$ cat config.mk
export PLATFORM = asap7
export DESIGN_NAME = serial_eq_ctrl_flat
export DESIGN_NICKNAME = d
export VERILOG_FILES = /design/src/rtl/serial_eq_ctrl_pkg.sv /design/src/rtl/serial_eq_ctrl_if.sv /design/src/rtl/serial_eq_ctrl_cell.sv /design/src/rtl/serial_eq_ctrl.sv /design/src/flat_wrapper.sv
export SDC_FILE = /design/constraint.sdc
export NUM_CORES = 1
export LEC_CHECK = 0
export ABC_AREA = 1
export BUFFER_PORTS_ARGS = -buffer_cell BUFx3_ASAP7_75t_R
export CORE_MARGIN = 1.2
export CORE_UTILIZATION = 60
export CORNER = TC
export CTS_CLUSTER_SIZE = 20
export DETAILED_ROUTE_END_ITERATION = 8
export PLACE_DENSITY = 0.84
export SLEW_MARGIN = 20
export SYNTH_ARGS = -nofsm -noshare
export SYNTH_HDL_FRONTEND = slang
export SYNTH_SLANG_ARGS = --single-unit
$ cat constraint.sdc
# times in ps, capacitances in fF
create_clock -name clk -period 380 [get_ports clk]
set_input_delay 38 -clock clk [delete_from_list [all_inputs] [get_ports clk]]
set_output_delay 38 -clock clk [all_outputs]
set_load 3 [all_outputs]
$ cat src/rtl/serial_eq_ctrl_pkg.sv
`default_nettype none
// ============================================================================
// Module      : serial_cmp_pkg
// Description : Shared state encoding and width helper for the serial
//               equality controller.
// Revision    : 1.0 - initial release
// ============================================================================
package serial_cmp_pkg;

  localparam logic [1:0] ST_IDLE = 2'd0;
  localparam logic [1:0] ST_SCAN = 2'd1;
  localparam logic [1:0] ST_DONE = 2'd2;

  // Bits needed to index n positions (n >= 2 gives at least 1 bit)
  function automatic int clog2w(input int n);
    int r;
    r = 0;
    while ((1 << r) < n) r = r + 1;
    return r;
  endfunction

endpackage
`default_nettype wire

$ cat src/rtl/serial_eq_ctrl_if.sv
`default_nettype none
// ============================================================================
// Module      : serial_eq_ctrl_if
// Description : Start/done handshake and operand/result bundle for the
//               serial equality controller.
// Revision    : 1.0 - initial release
// ============================================================================
interface serial_eq_ctrl_if
  import serial_cmp_pkg::*;
#(
  parameter int WIDTH = 8
);

  localparam int PW = clog2w(WIDTH);

  logic             start;
  logic [WIDTH-1:0] a;
  logic [WIDTH-1:0] b;
  logic             busy;
  logic             done;
  logic             equal;
  logic [PW-1:0]    mismatch_pos;

  modport master (
    output start, a, b,
    input  busy, done, equal, mismatch_pos
  );

  modport slave (
    input  start, a, b,
    output busy, done, equal, mismatch_pos
  );

endinterface
`default_nettype wire

$ cat src/rtl/serial_eq_ctrl_cell.sv
`default_nettype none
// ============================================================================
// Module      : xnor_bit_cell
// Description : 1-bit XNOR equality cell, time-shared across bit positions.
// Revision    : 1.0 - initial release
// ============================================================================
module xnor_bit_cell (
  input  logic x,
  input  logic y,
  output logic eq_bit
);

  assign eq_bit = (~x | y) & (x | ~y);

endmodule
`default_nettype wire

$ cat src/rtl/serial_eq_ctrl.sv
`default_nettype none
// ============================================================================
// Module      : serial_eq_ctrl
// Description : Compares two WIDTH-bit operands one bit per clock, LSB first,
//               through a single XNOR cell; reports equality and the lowest
//               mismatching index over a start/done handshake.
// Revision    : 1.0 - initial release
// ============================================================================
module serial_eq_ctrl
  import serial_cmp_pkg::*;
#(
  parameter int WIDTH      = 8,
  parameter bit EARLY_EXIT = 1'b1
) (
  input  logic             clk,
  input  logic             rst_n,
  serial_eq_ctrl_if.slave  bus
);

  localparam int            PW   = clog2w(WIDTH);
  localparam logic [PW-1:0] LAST = PW'(WIDTH - 1);

  logic [1:0]       state;
  logic [1:0]       state_nxt;
  logic [WIDTH-1:0] opa;
  logic [WIDTH-1:0] opb;
  logic [PW-1:0]    idx;
  logic [PW-1:0]    pos_acc;
  logic             eq_acc;
  logic             eq_bit;
  logic             miss;
  logic             last;
  logic             eq_nxt;
  logic [PW-1:0]    pos_nxt;
  logic             busy_nxt;
  logic             done_nxt;

  // Operands shift right each scan cycle, so bit 0 always holds bit idx
  xnor_bit_cell u_cell (
    .x      (opa[0]),
    .y      (opb[0]),
    .eq_bit (eq_bit)
  );

  assign miss = ~eq_bit;
  assign last = (idx == LAST);

  // Accumulator update including the current bit, so a mismatch seen in the
  // final scan cycle still reaches the result registers on the DONE edge
  always_comb begin
    eq_nxt  = eq_acc;
    pos_nxt = pos_acc;
    if (state == ST_SCAN && miss && eq_acc) begin
      eq_nxt  = 1'b0;
      pos_nxt = idx;
    end
  end

  // State register
  always_ff @(posedge clk or negedge rst_n) begin
    if (!rst_n) state <= ST_IDLE;
    else        state <= state_nxt;
  end

  // Next-state logic
  always_comb begin
    state_nxt = state;
    case (state)
      ST_IDLE: if (bus.start) state_nxt = ST_SCAN;
      ST_SCAN: if ((EARLY_EXIT && miss) || last) state_nxt = ST_DONE;
      ST_DONE: state_nxt = ST_IDLE;
      default: state_nxt = ST_IDLE;
    endcase
  end

  // Output decode from the next state; registered below so outputs are glitch-free
  always_comb begin
    busy_nxt = (state_nxt == ST_SCAN);
    done_nxt = (state_nxt == ST_DONE);
  end

  // Registered handshake and result outputs
  always_ff @(posedge clk or negedge rst_n) begin
    if (!rst_n) begin
      bus.busy         <= 1'b0;
      bus.done         <= 1'b0;
      bus.equal        <= 1'b0;
      bus.mismatch_pos <= '0;
    end else begin
      bus.busy <= busy_nxt;
      bus.done <= done_nxt;
      if (state == ST_SCAN && state_nxt == ST_DONE) begin
        bus.equal        <= eq_nxt;
        bus.mismatch_pos <= eq_nxt ? '0 : pos_nxt;
      end
    end
  end

  // Operand capture, bit stepping and accumulation
  always_ff @(posedge clk or negedge rst_n) begin
    if (!rst_n) begin
      opa     <= '0;
      opb     <= '0;
      idx     <= '0;
      eq_acc  <= 1'b0;
      pos_acc <= '0;
    end else begin
      case (state)
        ST_IDLE: begin
          if (bus.start) begin
            opa     <= bus.a;
            opb     <= bus.b;
            idx     <= '0;
            eq_acc  <= 1'b1;
            pos_acc <= '0;
          end
        end
        ST_SCAN: begin
          opa     <= opa >> 1;
          opb     <= opb >> 1;
          eq_acc  <= eq_nxt;
          pos_acc <= pos_nxt;
          if (!last) idx <= idx + PW'(1);
        end
        default: ;
      endcase
    end
  end

endmodule
`default_nettype wire

$ cat src/flat_wrapper.sv
// flat-port wrapper written by rule: the top's interface ports become plain ports
module serial_eq_ctrl_flat import serial_cmp_pkg::*;
#(
  parameter int WIDTH      = 8,
  parameter bit EARLY_EXIT = 1'b1
)
  (clk, rst_n, bus_start, bus_a, bus_b, bus_busy, bus_done, bus_equal, bus_mismatch_pos);
  serial_eq_ctrl_if #(.WIDTH(WIDTH)) bus_i ();
  input  logic clk;
  input  logic rst_n;
  input wire logic [$bits(bus_i.start)-1:0] bus_start;
  input wire logic [$bits(bus_i.a)-1:0] bus_a;
  input wire logic [$bits(bus_i.b)-1:0] bus_b;
  output wire logic [$bits(bus_i.busy)-1:0] bus_busy;
  output wire logic [$bits(bus_i.done)-1:0] bus_done;
  output wire logic [$bits(bus_i.equal)-1:0] bus_equal;
  output wire logic [$bits(bus_i.mismatch_pos)-1:0] bus_mismatch_pos;
  assign bus_i.start = bus_start;
  assign bus_i.a = bus_a;
  assign bus_i.b = bus_b;
  assign bus_busy = bus_i.busy;
  assign bus_done = bus_i.done;
  assign bus_equal = bus_i.equal;
  assign bus_mismatch_pos = bus_i.mismatch_pos;
  serial_eq_ctrl #(.WIDTH(WIDTH), .EARLY_EXIT(EARLY_EXIT)) u_core (.clk(clk), .rst_n(rst_n), .bus(bus_i));
endmodule
# == Word level (Yosys, flattened, before mapping) ==
# Index checks and enable logic that the tools add are counted.
# Widths: inputs -> output; s select.
# op_classes
n_addsub,1
eq_ne,6
mux,16
bitwise_logic,6
n_reduce_logical,8
# op_table
operator,n
$pmux 8 s2,2
$mux 8,2
$mux 3,4
$pmux 3 s2,2
$eq 2x1->1 const B,2
$mux 2,2
$ne 2x2->1 const B,2
$pmux 2 s2,1
$add 3x1->3 const B,1
$eq 3x3->1 const B,1
$logic_and 1x1->1,3
$not 1->1,3
$reduce_and 3->1,1
$eq 2x2->1 const B,1
$logic_not 2->1,1
$mux 1,2
$or 1x1->1,2
$pmux 1 s2,1
$reduce_and 2->1,1
$reduce_bool 2->1,1
$and 1x1->1,1
$logic_or 1x1->1,1
# word_totals
regBits,31
input_bits,19
out_inout_bits,6
elab_cells,47

# == Depth between registers and ports, before layout ==
# Gate-level depths: netlist (run 1).
# logic_depth
word_depth,9
depth_mapped,7

# == Hierarchy ==
# A second synthesis (run 1) with hierarchy kept.
# unflattened
hier_cells,159
area_unflattened_um2,23.095
# by_module_without_submodules
module,n_inst,cells_per_inst,area_each_um2
serial_eq_ctrl,1,158,22.920
xnor_bit_cell,1,1,0.175

# == Worst setup path before layout (run 1) ==
# Ideal clock, no wire load.
# synth_path
path_type,register to register
from,register u_core.bus.done (netlist name)
to,register u_core.opa[1]
setup_time_ps,28.5
t_arrival_ps,208.3
required_ps,351.5
slack_ps,143.3
stages_incl_launch_ff,7
synth_period_minus_slack_ps,236.7
path_cell_list,DFFASRHQNx1 -> INVx1 -> AO21x1 -> BUFx3 -> INVx2 -> BUFx6f -> OAI22x1
# synth_rtl
item,line,text
end signal: assignment,serial_eq_ctrl.sv:111,opa <= bus.a;
end signal: assignment,serial_eq_ctrl.sv:119,opa <= opa >> 1;
end: declaration,serial_eq_ctrl.sv:25,logic [WIDTH-1:0] opa;

==> flow_metrics.py, run 1 <==
metrics = {
    "setup_path": {
        "ff2ff_path_depth": 6,
        "cpMostUsedCell": "INVx2",
        "critical_path.cell_chain": "INVx2 -> NAND2x2 -> INVx2 -> BUFx3 -> AO21x1 -> OAI22x1",
        "required_ps": 409,
        "r2r-end": "u_core.opb[2]",
        "setup.worst_path.start": "u_core.bus.busy",
        "critPathMaxStageDelay_ps": 72,
        "arrival_ps": 313,
        "critical_path_class": "reg2reg",
        "rr_startpoint": "u_core.bus.busy",
        "start_kind": "register",
        "crit_path_top_delay_cell": "DFFASRHQNx1",
        "crit_path_end": "u_core.opb[2]",
        "critPathMaxFanout": 18,
        "r2r_slack_ps": 96,
        "endpoint_kind": "register",
    },
    "route": {
        "drtIter0Drc": 10,
        "drt-m2-wl_um": 125,
        "drc": 0,
        "vias": 1461,
        "drtPass1Iterations": 2,
        "wirelength_um": 376,
        "avgRoutedWirePerCell_um": 1.52,
        "antenna_left": 0,
        "via_per_inst": 5.91,
        "wl_m4_um": 40,
        "wl_m3_um": 196,
    },
    "hold_path": {
        "min_path_type": "in2reg",
        "hp-start": "bus_b[1]",
    },
    "clock_tree": {
        "cts_resized": 0,
        "clock_latency_ps": 51,
        "clockBufferDepth": 2,
        "cts_buffers": 5,
        "cts_tree": "done",
        "cts_hold_buf": 1,
        "cts_max_level": 2,
        "cts_setup_buffers": 0,
        "cts.sinks": 29,
        "cts_root_buf": "BUFx2",
        "cts.clk_slew.worst_paths_ps": 29,
    },
    "logic_synthesis": {
        "synth_area_um2": 22.2,
        "yosysUniqueCellTypes": 22,
        "syn_avg_cell_area_um2": 0.154,
        "seq_area_frac_synth_pct": 49.6,
        "ys_seq_elements": 29,
        "synthCells": 144,
        "ys_warn_count": 1,
    },
    "run_status": {
        "status": "finished clean",
    },
    "finish": {
        "post-route-util_pct": 81.0,
        "n_antenna_cell": 0,
        "area_delta_synth_final_pct": 24.1,
        "nFillCells": 167,
        "final_nets": 223,
        "final_cell_area_um2": 27.5,
        "drive_above_1_share_pct": 25.4,
        "seqCellArea_um2": 11.0,
        "layout_common_cells": "29 x DFFASRHQNx1, 29 x TIEHIx1, 26 x BUFx3",
        "multi_input_area_um2": 9.59,
    },
    "sta": {
        "slew_violations": 0,
        "worst_slew_pin_slew_ps": 97.3,
        "hold_violations": 0,
        "timing.fmax_mhz": 3530,
        "fin_crit_sh_pct": 74.6,
        "finalCriticalPeriod_ps": 284,
        "rsz0062_at_grt": "no",
        "clock_skew_ps": 4.71,
        "finalSetupViolCount": 0,
        "slew_headroom_pct": 69.6,
        "fin_ws_ps": 96.4,
        "hold_ws_ps": 3.39,
        "final.setup.tns_ps": 0,
    },
    "place": {
        "place.gp.congestion": 0.511,
        "place_ws_ps": 108,
        "dpl.hpwl_um": 284,
        "portBuffers": 24,
        "dpl_cell_area_um2": 26.2,
    },
    "grt": {
        "grt_pass1_vias": 1435,
        "grt_pass1_wl_um": 641,
        "grt_max_degree": 30,
        "grt_usage_pct": 7.23,
        "grt_overflow": 0,
    },
    "power_and_ir_drop": {
        "power.leakage_nw": 17.2,
        "powerDensity_nw_per_um2": 18800,
        "peakVddDrop_v": 0.00678,
    },
    "floorplan": {
        "die_h_um": 8.48,
        "fp-row-count": 21,
        "die_w_um": 8.48,
        "ios": 25,
        "start_util_pct": 65.2,
        "dieArea_um2": 71.9,
        "core-area_um2": 34.0,
    },
    "run": {
        "maxCapViolCount": 0,
    },
}
[power by group]
part           internal [mW]  leakage (nW)  switching (mW)  total [mW]
registers              0.144          4.81          0.0396       0.184
clock network         0.0378          1.02          0.0311      0.0689
logic                  0.105          11.4           0.158       0.264
[through the flow]
| stage | power [mW] | instances |
|---|---|---|
| after global placement | 0.440 | 232 |
| after detailed placement | 0.448 | 232 |
| after CTS | 0.516 | 241 |
| after global routing | 0.536 | 247 |
| after floorplan | 0.418 | 172 |
| final | 0.517 | 247 |
[routing by layer]
metal | track usage [%] | up-vias | part of all wire (%)
M7 | 0 | - | 0
M1 | - | 566 | -
M4 | 3.85 | 14 | 11
M5 | 2.47 | 0 | 3.5
M3 | 14.6 | 77 | 52
M2 | 14.7 | 804 | 33
M6 | 0 | 0 | 0
[area by class of cell]
type                    instances  share of cell area, %
flip-flops and latches         29                   40.0
multi-input cells              89                   34.9
repair buffers                 33                   10.1
tie cells                      29                   4.61
well taps                      42                   4.45
clock buffers                   8                   3.07
inverters                      17                   2.91
[registers in the layout, indices dropped and copies added (netlist names)]
signal                   cells
u_core.idx                   3
u_core.opb                   8
u_core.bus.done              1
u_core.bus.equal             1
u_core.eq_acc                1
u_core.opa                   8
u_core.bus.busy              1
u_core.bus.mismatch_pos      3
u_core.pos_acc               3
[cell families after synthesis]
kind of cell    Yosys count  synth area share, %
simple gates             36                 15.5
compound gates           51                 26.3
xor+xnor                  2                 1.51
flops                    29                 49.6
buf+inv                  25                 6.91
other cells               1                0.197
[how the worst min path moves through the flow]
stage                                      end  depth (start not counted)  slack (ps)
global placement    u_core.bus.mismatch_pos[1]                          1          51
detailed placement  u_core.bus.mismatch_pos[1]                          1          52
finish                           u_core.opb[1]                          3           3
floorplan                      u_core.bus.busy                          0          17
CTS                              u_core.opb[6]                          3         0.9
global route                     u_core.opb[1]                          3         0.6
[critical path, delay by kind of cell, from the launching register on]
family                 cells  cell delay (ps)
buffers and inverters      3              111
flip-flops                 1               72
AO/OA/AOI/OAI              2               45
AND/OR/NAND/NOR            1               28
[cells in the mapped netlist]
| cell | n | area, um2 |
|---|---|---|
| AO21x1 | 19 | 1.66 |
| AND3x1 | 1 | 0.0875 |
| BUFx2 | 4 | 0.292 |
| AOI21x1 | 2 | 0.233 |
| BUFx3 | 2 | 0.175 |
| INVx2 | 4 | 0.233 |
| AO22x1 | 2 | 0.262 |
| TIEHIx1 | 1 | 0.0437 |
| INVx1 | 13 | 0.569 |
| OR2x2 | 3 | 0.262 |
| NAND2x1 | 11 | 0.962 |
| OAI22x1 | 15 | 2.19 |
| NAND3x1 | 3 | 0.481 |
| NOR2x1 | 17 | 1.49 |
| BUFx6f | 1 | 0.146 |
| OAI21x1 | 11 | 1.28 |
| XNOR2x2 | 1 | 0.160 |
| XOR2x1 | 1 | 0.175 |
| OA21x2 | 2 | 0.204 |
| BUFx4f | 1 | 0.117 |
| NAND2x2 | 1 | 0.146 |
| DFFASRHQNx1 | 29 | 11.0 |
No activity file was read; power rests on OpenSTA's default activity.
==> inputs of run 2 (changes only) <==
CORE_UTILIZATION = 57   (was 60)
PLACE_DENSITY = 0.81   (was 0.84)
clock period = 280 ps   (was 380 ps; I/O delays follow)
==> run 2 against run 1 <==
Against the previous run: non-clock buffer count grew 14; combinational power grew 39%; cell count grew 6.5%; wire length grew 3.7%; worst setup slack lost 65 ps; first-iteration DRC count is the same; sequential power grew 34%; hold slack gained 7.0 ps; register-to-register slack lost 65 ps; sequential share of layout area shrank 1.7 points; clock power grew 41%; maximum frequency grew 14%; critical endpoint is now u_core.opa[4]; largest power group unchanged; highest routed layer unchanged.
==> flow_metrics.py, run 2 (synthesized netlist as in run 1, its figures left out) <==
metrics = {
    "run_status": {
        "status": "finished clean",
    },
    "sta": {
        "clock_skew_ps": 4.41,
        "hold_violations": 0,
        "worst_slew_pin_slew_ps": 101,
        "slew_violations": 0,
        "rsz0062_at_grt": "no",
        "slew_headroom_pct": 68.5,
        "final.setup.tns_ps": 0,
        "finalCriticalPeriod_ps": 249,
        "fin_ws_ps": 31.0,
        "finalSetupViolCount": 0,
        "timing.fmax_mhz": 4020,
        "fin_crit_sh_pct": 88.9,
    },
    "place": {
        "portBuffers": 24,
        "place.gp.congestion": 0.495,
        "dpl_cell_area_um2": 26.4,
        "place_ws_ps": 39.7,
        "dpl.hpwl_um": 283,
    },
    "clock_tree": {
        "clockBufferDepth": 2,
        "clock_latency_ps": 50,
        "cts_max_level": 2,
        "cts_resized": 0,
        "cts_root_buf": "BUFx2",
        "cts.sinks": 29,
        "cts_tree": "done",
        "cts.clk_slew.worst_paths_ps": 28,
        "cts_buffers": 5,
    },
    "setup_path": {
        "critical_path_class": "reg2reg",
        "endpoint_kind": "register",
        "required_ps": 309,
        "start_kind": "register",
        "r2r_slack_ps": 31,
        "arrival_ps": 278,
        "critPathMaxFanout": 29,
    },
    "route": {
        "drc": 0,
        "drtIter0Drc": 10,
        "drtPass1Iterations": 3,
        "antenna_left": 0,
        "avgRoutedWirePerCell_um": 1.48,
        "via_per_inst": 5.78,
        "wl_m4_um": 35,
        "wirelength_um": 390,
        "vias": 1521,
        "top_layer": "M5",
        "wl_m3_um": 196,
        "drt-m2-wl_um": 144,
    },
    "finish": {
        "area_delta_synth_final_pct": 29.7,
        "final_nets": 237,
        "drive_above_1_share_pct": 30.1,
        "layout_common_cells": "29 x DFFASRHQNx1, 29 x TIEHIx1, 26 x BUFx3",
        "final_cell_area_um2": 28.7,
        "reg.largest.list": "u_core.opa (8), u_core.opb (8)",
        "n_antenna_cell": 0,
    },
    "floorplan": {
        "dieArea_um2": 74.6,
        "die_w_um": 8.64,
        "core-area_um2": 36.6,
        "ios": 25,
        "start_util_pct": 60.6,
        "fp-row-count": 22,
        "die_h_um": 8.64,
    },
    "power_and_ir_drop": {
        "powerDensity_nw_per_um2": 24800,
        "power.leakage_nw": 18.5,
        "peakVddDrop_v": 0.00897,
    },
    "run": {
        "maxCapViolCount": 0,
    },
    "grt": {
        "grt_pass1_wl_um": 656,
        "grt_pass1_vias": 1407,
        "grt_overflow": 0,
        "grt_max_degree": 30,
        "grt_usage_pct": 6.88,
    },
    "hold_path": {
        "min_path_type": "in2reg",
    },
}
-- run 2: layout make-up --
type / instances / area, um2
Inverter: 17 / 0.802
Tie cell: 29 / 1.27
Timing Repair Buffer: 47 / 3.88
Multi-Input combinational cell: 89 / 9.59
Tap cell: 44 / 1.28
Sequential cell: 29 / 11.0
Clock buffer: 8 / 0.919
Fill cell: 180 / 7.83
-- run 2: final timing paths --
| check | from | endpoint | depth (start not counted) |
|---|---|---|---|
| max in group asynchronous | rst_n | u_core.opa[3] | 5 |
| worst max-delay path | u_core.bus.done | u_core.opa[4] | 5 |
| worst min-delay path | bus_a[0] | u_core.opa[0] | 4 |
| worst min register to register | u_core.opa[6] | u_core.opa[6] | 1 |
| worst max register to register | u_core.bus.done | u_core.opa[4] | 5 |
| min in group asynchronous | rst_n | u_core.pos_acc[2] | 4 |
-- run 2: timing repair --
item	in CTS	in global routing
setup buffers	0	0
hold buffers	20	0
hold endpoints to repair	45	0
-- run 2: per-layer routing --
metal	track usage (%)	vias to the layer above
M5	2.42	0
M1	-	594
M6	0	0
M3	13.4	81
M2	15.0	827
M7	0	-
M4	2.86	19
-- run 2: where the power goes --
| group | switching (mW) | total (mW) | internal, mW | leakage [nW] |
|---|---|---|---|---|
| registers | 0.0509 | 0.247 | 0.196 | 4.81 |
| logic | 0.218 | 0.368 | 0.150 | 12.5 |
| clock network | 0.0404 | 0.0971 | 0.0566 | 1.13 |
| total | 0.310 | 0.712 | 0.403 | 18.5 |
-- run 2: critical path: stages (launching register included) --
cell         delay [ps]
DFFASRHQNx1          78
NAND2x2              40
INVx2                23
BUFx6f               33
AO21x1               33
OAI22x1              13
-- run 2: through the flow --
stage                     std cells  hold slack, ps  utilization, %  total power, mW
after global placement          235            41.2            72.1            0.607
after detailed placement        235            41.3            72.1            0.613
after global routing            263            5.85            78.6            0.740
final                           263            10.4            78.6            0.712
after floorplan                 172            6.84               -            0.567
after CTS                       263            8.39            78.6            0.714
==> inputs of run 3 (changes only) <==
SYNTH_HIERARCHICAL = 1   (was not set)
SYNTH_MINIMUM_KEEP_SIZE = 0   (was not set)
==> run 3 against run 2 <==
Against the previous run: register-to-register slack improved by 7 ps; die area increased by 3.0%; final area increased by 2.3%; sequential cell count unchanged; wire length decreased by 1.0%; maximum frequency increased by 2.8%; largest cell class unchanged.
==> flow_metrics.py, run 3 <==
metrics = {
    "finish": {
        "layout_common_cells": "36 x NAND2x1, 29 x DFFASRHQNx1, 29 x TIEHIx1",
        "post-route-util_pct": 75.0,
        "reg.largest.list": "u_core/opa (8), u_core/opb (8)",
        "final_cells": 279,
        "nFillCells": 188,
        "final_common_cell": "NAND2x1",
        "drive_above_1_share_pct": 28.8,
        "final_nets": 252,
        "area_delta_synth_final_pct": 27.3,
        "final_cell_area_um2": 29.4,
        "n_antenna_cell": 0,
    },
    "setup_path": {
        "critPathMaxFanout": 11,
        "critical_path.cell_chain": "NAND2x1 -> AOI21x1 -> NAND2x1 -> OAI21x1",
        "required_ps": 322,
        "critPathMaxStageDelay_ps": 83,
        "crit_path_top_delay_cell": "DFFASRHQNx1",
        "arrival_ps": 285,
        "cpMostUsedCell": "NAND2x1",
        "endpoint_kind": "register",
        "critical_path_class": "reg2reg",
        "start_kind": "register",
    },
    "grt": {
        "grt_max_degree": 30,
        "grt_pass1_wl_um": 669,
        "grt_pass1_vias": 1560,
        "grt_overflow": 0,
        "grt_usage_pct": 6.77,
    },
    "logic_synthesis": {
        "yosysMostFrequentCell": "NAND2x1",
        "synthCells": 159,
        "async_reset_ff_share_pct": 100,
        "synth_xor_area_share_pct": 1.45,
        "synthSimpleGateAreaFrac_pct": 20.1,
        "ys.flop_type": "DFFASRHQNx1",
        "synth_comb_area_leader": "compound AO/OA/AOI/OAI gates",
        "synth_area_leader_cell": "DFFASRHQNx1",
        "synth_area_um2": 23.1,
        "synthAdderAreaFrac_pct": 0,
        "seq_area_frac_synth_pct": 47.6,
        "yosys.area.top_type_share_pct": 47.6,
        "ys_seq_elements": 29,
        "synth-compound-area-share_pct": 21.5,
        "synthTopCellsByArea": "DFFASRHQNx1 48%, NAND2x1 14%, OAI21x1 9.1%, AOI22x1 8.8%, INVx1 5.1%",
        "yosysUniqueCellTypes": 21,
        "syn_avg_cell_area_um2": 0.145,
        "synth_common_cells": "36 x NAND2x1, 29 x DFFASRHQNx1, 27 x INVx1",
        "ys_warn_count": 34,
    },
    "route": {
        "drtPass1Iterations": 3,
        "via_per_inst": 5.62,
        "wl_m4_um": 35,
        "antenna_left": 0,
        "wl_m3_um": 196,
        "wirelength_um": 386,
        "avgRoutedWirePerCell_um": 1.38,
        "drtIter0Drc": 13,
        "vias": 1569,
        "top_layer": "M5",
        "drc": 0,
        "drt-m2-wl_um": 139,
    },
    "place": {
        "dpl_cell_area_um2": 27.4,
        "dpl.hpwl_um": 289,
        "place.gp.congestion": 0.492,
        "place_ws_ps": 41.0,
        "placed_cells": 253,
        "portBuffers": 24,
    },
    "clock_tree": {
        "clock_latency_ps": 49,
        "clockBufferDepth": 2,
        "cts.clk_slew.worst_paths_ps": 27,
        "cts.sinks": 29,
        "cts_root_buf": "BUFx2",
        "cts_max_level": 2,
        "cts_buffers": 5,
        "cts_tree": "done",
    },
    "run_status": {
        "status": "finished clean",
    },
    "sta": {
        "slew_headroom_pct": 57.9,
        "fin_crit_sh_pct": 86.5,
        "fin_ws_ps": 37.7,
        "rsz0062_at_grt": "no",
        "hold_ws_ps": 7.60,
        "hold_violations": 0,
        "slew_violations": 0,
        "clock_skew_ps": 3.69,
        "finalCriticalPeriod_ps": 242,
        "finalSetupViolCount": 0,
        "worst_slew_pin_slew_ps": 135,
        "timing.fmax_mhz": 4130,
        "final.setup.tns_ps": 0,
    },
    "floorplan": {
        "ios": 25,
        "die_w_um": 8.77,
        "die_h_um": 8.77,
        "dieArea_um2": 76.8,
        "fp-row-count": 23,
        "start_util_pct": 58.9,
        "core-area_um2": 39.2,
    },
    "power_and_ir_drop": {
        "finalPower_uw": 626,
        "power.leakage_nw": 18.9,
        "peakVddDrop_v": 0.00654,
        "powerDensity_nw_per_um2": 21300,
    },
    "run": {
        "maxCapViolCount": 0,
    },
    "hold_path": {
        "min_path_type": "in2reg",
    },
}
run 3: what timing repair did:
item | 4_1_cts | 5_1_grt
hold buffers | 19 | 0
setup buffers | 0 | 0
endpoints found under the hold margin | 45 | 0
setup endpoints to repair | 0 | 0
resized for setup | 0 | 0
run 3: final timing paths:
check	from	to	slack [ps]	depth (start not counted)
worst max-delay path	u_core/bus.done	u_core/bus.mismatch_pos[2]	38	4
worst min-delay path	bus_a[3]	u_core/opa[3]	8	4
worst max register to register	u_core/bus.done	u_core/bus.mismatch_pos[2]	38	4
worst min register to register	u_core/bus.equal	u_core/bus.equal	60	1
max in group asynchronous	rst_n	u_core/bus.equal	205	4
min in group asynchronous	rst_n	u_core/bus.done	15	3
run 3: cell type report:
type                            instances  area [um2]  share of cell area [%]
Tap cell                               46        1.34                    4.56
Inverter                               31        1.44                    4.91
Tie cell                               29        1.27                    4.31
Clock buffer                            7       0.612                    2.08
Multi-Input combinational cell         91        9.94                    33.8
Sequential cell                        29        11.0                    37.4
Timing Repair Buffer                   46        3.81                    12.9
run 3: metal layers:
metal	vias to the layer above	global-route usage, %
M7	-	0
M6	0	0
M5	0	2.39
M4	16	2.77
M3	79	13.8
M2	862	14.1
M1	612	-
run 3: power by group:
part           leakage, nW  switching (mW)  internal [mW]  total, mW
Sequential            4.73          0.0313          0.182      0.213
Combinational         13.5           0.221          0.119      0.340
Clock                0.648          0.0397         0.0335     0.0732
run 3: worst max-delay path: cells and delay by family (launching register included):
kind,cells,cell delay [ps]
AO/OA/AOI/OAI,2,39
AND/OR/NAND/NOR,2,111
flip-flops,1,83
run 3: cells by family (layout without fill, tap and decap cells):
group                     after synthesis  after routing
buffers and inverters                  38             84
xor gates and xnor gates                2              2
DFF                                    29             29
and+or+nand+nor                        50             50
other                                   1             29
AOI/OAI and AO/OA                      39             39
